**src/rtl/irrigation_pkg.sv**
```systemverilog
// irrigation_pkg: shared states, mode encodings and default timing constants for the valve sequencer
package irrigation_pkg;

    typedef enum logic [1:0] {IDLE, SWITCH, WATER, LOCKOUT} state_t;

    localparam logic MODE_DRIP     = 1'b0;
    localparam logic MODE_SPLINKER = 1'b1;

    localparam int DEF_DEAD_CYCLES      = 4;
    localparam int DEF_MIN_ON_CYCLES    = 16;
    localparam int DEF_LOCK_HOLD_CYCLES = 8;
    localparam int DEF_STABLE_CYCLES    = 3;

    function automatic int cnt_w(input int p);
        return $clog2(p < 2 ? 2 : p) + 1;
    endfunction

endpackage

```
**src/rtl/irrigation_mode_debounce.sv**
```systemverilog
// irrigation_mode_debounce: accepts a new mode only after STABLE_CYCLES consecutive equal samples
module irrigation_mode_debounce
    import irrigation_pkg::*;
#(
    parameter int STABLE_CYCLES = DEF_STABLE_CYCLES
) (
    input  logic clk,
    input  logic reset,
    input  logic mode_in,
    output logic mode_eff
);

    localparam int W = cnt_w(STABLE_CYCLES);
    localparam logic [W-1:0] LAST = W'(STABLE_CYCLES - 1);

    logic [W-1:0] cnt;

    always_ff @(posedge clk or posedge reset) begin
        if (reset) begin
            mode_eff <= MODE_DRIP;
            cnt      <= '0;
        end else if (mode_in == mode_eff) begin
            cnt <= '0;
        end else if (cnt == LAST) begin
            mode_eff <= mode_in;
            cnt      <= '0;
        end else begin
            cnt <= cnt + W'(1);
        end
    end

endmodule

```
**src/rtl/irrigation_valve_sequencer.sv**
```systemverilog
// irrigation_valve_sequencer: break-before-make valve driver with min on-time and safety lockout
// IRRIGATION_MODE_DEBOUNCE_EN filters splinker_mode_on before it reaches the FSM.
module irrigation_valve_sequencer
    import irrigation_pkg::*;
#(
    parameter int DEAD_CYCLES      = DEF_DEAD_CYCLES,
    parameter int MIN_ON_CYCLES    = DEF_MIN_ON_CYCLES,
    parameter int LOCK_HOLD_CYCLES = DEF_LOCK_HOLD_CYCLES,
    parameter int STABLE_CYCLES    = DEF_STABLE_CYCLES
) (
    input  logic clk,
    input  logic reset,
    input  logic irrigate_req,
    input  logic splinker_mode_on,
    input  logic water_critical,
    input  logic sensor_fault,
    output logic splinker_valve,
    output logic dripper_valve,
    output logic active_mode,
    output logic lockout
);

    localparam int DW = cnt_w(DEAD_CYCLES);
    localparam int OW = cnt_w(MIN_ON_CYCLES);
    localparam int CW = cnt_w(LOCK_HOLD_CYCLES);
    localparam logic [DW-1:0] DEAD_LAST  = DW'(DEAD_CYCLES - 1);
    localparam logic [OW-1:0] ON_MAX     = OW'(MIN_ON_CYCLES);
    localparam logic [CW-1:0] CLEAN_LAST = CW'(LOCK_HOLD_CYCLES - 1);

    if (DEAD_CYCLES < 1 || MIN_ON_CYCLES < 1 || LOCK_HOLD_CYCLES < 1 || STABLE_CYCLES < 1) begin : g_bad_param
        $error("irrigation_valve_sequencer: cycle parameters must be >= 1");
    end

    logic mode_eff;

`ifdef IRRIGATION_MODE_DEBOUNCE_EN
    irrigation_mode_debounce #(
        .STABLE_CYCLES(STABLE_CYCLES)
    ) u_mode_debounce (
        .clk      (clk),
        .reset    (reset),
        .mode_in  (splinker_mode_on),
        .mode_eff (mode_eff)
    );
`else
    assign mode_eff = splinker_mode_on;
`endif

    state_t          state, state_n;
    logic            target, target_n;
    logic [DW-1:0]   dead_cnt, dead_n;
    logic [OW-1:0]   on_cnt, on_n;
    logic [CW-1:0]   clean_cnt, clean_n;
    logic            lock;

    assign lock = water_critical | sensor_fault;

    always_comb begin
        state_n  = state;
        target_n = target;
        dead_n   = dead_cnt;
        on_n     = on_cnt;
        clean_n  = clean_cnt;
        if (lock) begin
            state_n = LOCKOUT;
            clean_n = '0;
        end else begin
            case (state)
                IDLE: if (irrigate_req) begin
                    state_n  = SWITCH;
                    target_n = mode_eff;
                    dead_n   = '0;
                end
                SWITCH: if (!irrigate_req) begin
                    state_n = IDLE;
                end else if (dead_cnt == DEAD_LAST) begin
                    state_n = WATER;
                    on_n    = '0;
                end else begin
                    dead_n = dead_cnt + DW'(1);
                end
                WATER: begin
                    on_n = (on_cnt == ON_MAX) ? on_cnt : on_cnt + OW'(1);
                    // stop wins over a simultaneous mode change
                    if (on_cnt == ON_MAX && !irrigate_req) begin
                        state_n = IDLE;
                    end else if (on_cnt == ON_MAX && mode_eff != target) begin
                        state_n  = SWITCH;
                        target_n = mode_eff;
                        dead_n   = '0;
                    end
                end
                LOCKOUT: if (clean_cnt == CLEAN_LAST) begin
                    state_n = IDLE;
                    clean_n = '0;
                end else begin
                    clean_n = clean_cnt + CW'(1);
                end
            endcase
        end
    end

    always_ff @(posedge clk or posedge reset) begin
        if (reset) begin
            state          <= IDLE;
            target         <= MODE_DRIP;
            dead_cnt       <= '0;
            on_cnt         <= '0;
            clean_cnt      <= '0;
            splinker_valve <= 1'b0;
            dripper_valve  <= 1'b0;
            active_mode    <= 1'b0;
            lockout        <= 1'b0;
        end else begin
            state          <= state_n;
            target         <= target_n;
            dead_cnt       <= dead_n;
            on_cnt         <= on_n;
            clean_cnt      <= clean_n;
            splinker_valve <= state_n == WATER && target_n == MODE_SPLINKER;
            dripper_valve  <= state_n == WATER && target_n == MODE_DRIP;
            active_mode    <= (state_n == SWITCH || state_n == WATER) && target_n == MODE_SPLINKER;
            lockout        <= state_n == LOCKOUT;
        end
    end

endmodule

```
**config.mk**
```make
export PLATFORM = ihp-sg13g2
export DESIGN_NAME = irrigation_valve_sequencer
export DESIGN_NICKNAME = d
export VERILOG_FILES = /design/src/rtl/irrigation_pkg.sv /design/src/rtl/irrigation_mode_debounce.sv /design/src/rtl/irrigation_valve_sequencer.sv
export SDC_FILE = /design/constraint.sdc
export NUM_CORES = 1
export LEC_CHECK = 0
export ABC_AREA = 1
export BUFFER_PORTS_ARGS = -buffer_cell sg13g2_buf_1
export CORE_UTILIZATION = 48
export CTS_CLUSTER_DIAMETER = 200
export DETAILED_ROUTE_END_ITERATION = 7
export PLACE_DENSITY = 0.68
export SYNTH_ARGS = -nofsm -noshare
export SYNTH_HDL_FRONTEND = slang
export SYNTH_SLANG_ARGS = --single-unit
```
**constraint.sdc**
```tcl
create_clock -name clk -period 1.9 [get_ports clk]
set_clock_uncertainty 0.15 [all_clocks]
set_input_delay 0.38 -clock clk [delete_from_list [all_inputs] [get_ports clk]]
set_output_delay 0.38 -clock clk [all_outputs]
set_load 0.03 [all_outputs]
```
# Word level (Yosys, flattened, before mapping)
# Cells that the tools add are included.
[word_totals]
register_bits = 19
elab_cells = 71
[classes]
eq_ne = 17
muxes = 26
add_sub_neg = 3
reduce_logical = 13
n_bitwise = 3
[ops]
columns = ["operator", "n"]
rows = [
  ["$mux 3", 5],
  ["$mux 5", 3],
  ["$mux 2", 7],
  ["$ne 2x2->1 const B", 7],
  ["$mux 4", 3],
  ["$pmux 5 s2", 1],
  ["$pmux 3 s3", 1],
  ["$eq 2x2->1 const B", 4],
  ["$pmux 2 s4", 1],
  ["$reduce_and 7->1", 1],
  ["$add 5x1->5 const B", 1],
  ["$eq 5x5->1 const B", 1],
  ["$logic_and 1x1->1", 5],
  ["$reduce_and 5->1", 1],
  ["$add 4x1->4 const B", 1],
  ["$eq 2x1->1 const B", 2],
  ["$eq 4x3->1 const B", 1],
  ["$mux 1", 4],
  ["$reduce_bool 2->1", 2],
  ["$add 3x1->3 const B", 1],
  ["$eq 3x2->1 const B", 1],
  ["$reduce_bool 3->1", 1],
  ["$logic_not 2->1", 1],
  ["$not 1->1", 2],
  ["5 further kinds", 5],
]

# Longest topological paths before layout
[logic_depth]
ltp_word = 9
ltp_mapped = 9
depth_no_buf = 9

# Worst setup path after synthesis
# No wires, ideal clock.
[synth_path]
path_kind = "input to register"
from = "input port water_critical"
to = "register dead_cnt[0]"
cell_stages = 8
t_arrival_ps = 903
n_path_buf = 0
slack_ps = 728
t_required_ps = 1631
path_cell_list = "nor2_2 -> nand2_2 -> nand2_2 -> nand2b_1 -> nor2_2 -> nand2_2 -> nand2_1 -> nand2_1"
[synth_via]
elab_chain_cells = 3
[synth_rtl]
columns = ["item", "line_no", "text"]
rows = [
  ["from (decl)", "irrigation_valve_sequencer.sv:15", "input logic water_critical,"],
  ["$or 1x1->1", "irrigation_valve_sequencer.sv:56", "assign lock = water_critical | sensor_fault;"],
  ["$not 1->1 (no source line)", "--", ""],
  ["$reduce_and 7->1 (no source line)", "--", ""],
  ["to (signal assigned)", "irrigation_valve_sequencer.sv:117", "dead_cnt <= dead_n;"],
  ["to (decl)", "irrigation_valve_sequencer.sv:51", "logic [DW-1:0] dead_cnt, dead_n;"],
]
# No other way between the ends.
# A chain may end at the register's enable or synchronous reset.

# Worst setup path in the final report
# Same ends and word-level chain as after synthesis.

==> run_results.csv <==
group,metric,value,unit
status,status,"completed",
layout,diodes,0,
synth,ys_seq_area_share,49.2,%
floorplan,start_util,50.1,%
floorplan,die_y,97.8,µm
cts,cts_buffer_depth,2,
cts,insertion_delay,0.20,ns
timing,drv_fanout,0,
timing,fin_hold_ws,0.132,ns
synth,syn-cell-area,1890,µm²
layout,fill_cells,214,
placement,io_buffers,9,
power,p_comb_share,3.4,%
layout,fin_nets,155,
floorplan,die-area,9560,µm²
setup_path,cp.required,1.83,ns
placement,gp_congestion,0.451,
cts,cts_setup_buffers,0,
drt,drc,0,
setup_path,startpoint_type,"input pin",
synth,synth_area_leaders,"dfrbpq_1 49%, nand2_1 9.6%, nand2_2 7.5%",
drt,avgViaCountPerCell,5.54,
drt,wl_per_cell,19.0,µm
timing,final-setup-viol-count,0,
cts,clk_pin_slew,0.05,ns
synth,synth.avg_cell_area,14.5,µm²
timing,tightest_slew,0.239,ns
synth,yosysUniqueCellTypes,22,
synth,synth.top_cell.area_share,49.2,%
power,max-vdd-ir-drop,3190,µV
synth,synth-seq-cells,19,
floorplan,ioPinCount,10,
floorplan,tapCellCount,0,
global_route,grt-ovfl-total,0,
synth,syn_inst,130,
synth,synthMuxAreaShare,0,%
global_route,grt_max_degree,9,
synth,syn_nets,136,
drt,drt_pre_antenna_iters,4,
power,swShare,15.0,%
timing,finalCritPeriodShare,63.6,%
timing,setup_ws,0.691,ns
synth,yosys.area.top_type,"dfrbpq_1",
layout,final_common_cell,"nand2_1",
cts,cts_resized,0,
power,p_per_area,344,nW/µm²
setup_path,arrival,1.13,ns
setup_path,crit_fanout,5,
setup_path,worstSetupEndpointType,"register",
layout,final_core_util,53.8,%
cts,htree_levels,2,
timing,maxSlewHeadroom,90.5,%
timing,min_period,1.21,ns
cts,cts_hold_buf,0,
cts,cts.sinks,19,
cts,cts_tree,"done",
flow_run,cap_violations,0,
drt,vias,820,
placement,hpwlAfterDp,2.27,mm
hold_path,hp-class,"register to register",
global_route,antenna_found_initial,0,
timing,finalSetupTns,0,ns
power,leakage,118,nW
hold_path,holdPathStages,1,
floorplan,row_count,16,
global_route,grt_pass1_vias,811,
power,p_int,0.000593,W
power,netSwitchingPower,0.000105,W
drt,final_antenna_net_count,0,
global_route,grt_first_pass_wirelength,4.77,mm
power,pwr-share-seq,76.5,%
synth,synth_compound_area_share,7.01,%
power,power_frac_clock,20.1,%
timing,timing.fmax,827,MHz
cts,clock-root-buffer,"buf_2",
synth,synth_comb_area_leader,"simple AND/OR/NAND/NOR gates",
cts,cts_made_buffers,5,
synth,yosys_warnings,1,
setup_path,crit_type,"input pin to register",
global_route,grt.total_usage,4.86,%
layout,syn2layout_area_growth,7.39,%
synth,synth_simple_gate_area_share,36.5,%
timing,rsz0062_at_grt,"false",
timing,hold_violations,0,
timing,slew_viol_final,0,
layout,layout-drive-gt1-share,23.0,%
floorplan,core-area,3770,µm²
placement,preCtsSetupSlack,0.490,ns
drt,routed_wirelength,2.81,mm
synth,synth_flop_cell,"dfrbpq_1",
setup_path,reg2reg_depth,7,
layout,layout_common_cells,"25 x nand2_1, 19 x dfrbpq_1, 17 x inv_1",
drt,drt_iter0_markers,50,
floorplan,die_width,97.8,µm
synth,synth_xor_area_share,1.54,%
-- state kept, by name, indices dropped and copies added (netlist names) --
name            cells
dripper_valve       1
dead_cnt            3
state               2
splinker_valve      1
on_cnt              5
lockout             1
target              1
active_mode         1
clean_cnt           4
-- worst paths after layout --
kind / startpoint / to / slack (ns)
max in group asynchronous: reset / on_cnt[3] / 0.81
hold / removal: clean_cnt[3] / clean_cnt[3] / 0.13
setup reg to reg: dead_cnt[0] / on_cnt[4] / 0.76
min in group asynchronous: reset / dead_cnt[2] / 0.40
hold reg to reg: clean_cnt[3] / clean_cnt[3] / 0.13
setup / recovery: water_critical / dead_cnt[0] / 0.69
-- routing by layer --
layer / track usage (%) / up-vias / wire (µm)
Metal5: 0 / - / 0
Metal4: 0 / 0 / 106
Metal3: 7.46 / 14 / 1210
Metal2: 12.6 / 345 / 1490
Metal1: - / 461 / -
-- final cells by class --
cell class / count / area [µm²] / area share, %
clock buffers: 5 / 45.4 / 2.23
clock inverters: 1 / 5.44 / 0.268
inverters: 19 / 109 / 5.36
multi-input cells: 92 / 851 / 41.9
flip-flops and latches: 19 / 931 / 45.8
repair buffers: 12 / 88.9 / 4.38
-- through the flow --
stage / std cells / total power (W) / area, µm²
global placement: 140 / 0.000565 / 1970
CTS: 148 / 0.000705 / 2030
floorplan: 130 / 0.000557 / 1890
global route: 148 / 0.000725 / 2030
detailed placement: 142 / 0.000567 / 1980
finish: 148 / 0.000698 / 2030
-- worst max-delay path, stage by stage --
cell and delay [ns]:
buf_1 0.07, nor2_2 0.15, nand2_2 0.09, nand2_2 0.06
nand2b_1 0.07, nor2_2 0.11, nand2_2 0.10, nand2_1 0.06
nand2_1 0.05
-- cells by family after synthesis --
logic type / Yosys count
and+or+nand+nor: 77
DFF: 19
buffers and inverters: 19
AOI/OAI and AO/OA: 13
xor gates and xnor gates: 2
-- synthesized netlist by cell type (2+ instances only) --
cell type  instances
nand3_1            6
nand2_1           25
dfrbpq_1          19
inv_2              3
nor3_1             3
nor2_1            11
nor2b_1            4
a21oi_1            6
nand2_2           13
inv_1             16
o21ai_1            4
nand2b_1           2
nor2_2             9
-- power by group through the flow --
| stage | clock [W] | sequential [W] | combinational [W] |
|---|---|---|---|
| after floorplan | 0 | 0.000542 | 0.0000149 |
| after global placement | 0 | 0.000543 | 0.0000227 |
| after detailed placement | 0 | 0.000543 | 0.0000241 |
| after CTS | 0.000147 | 0.000534 | 0.0000242 |
| after global routing | 0.000164 | 0.000533 | 0.0000272 |
| final | 0.000140 | 0.000534 | 0.0000239 |
Note: power is estimated with default switching activity, not from simulation.
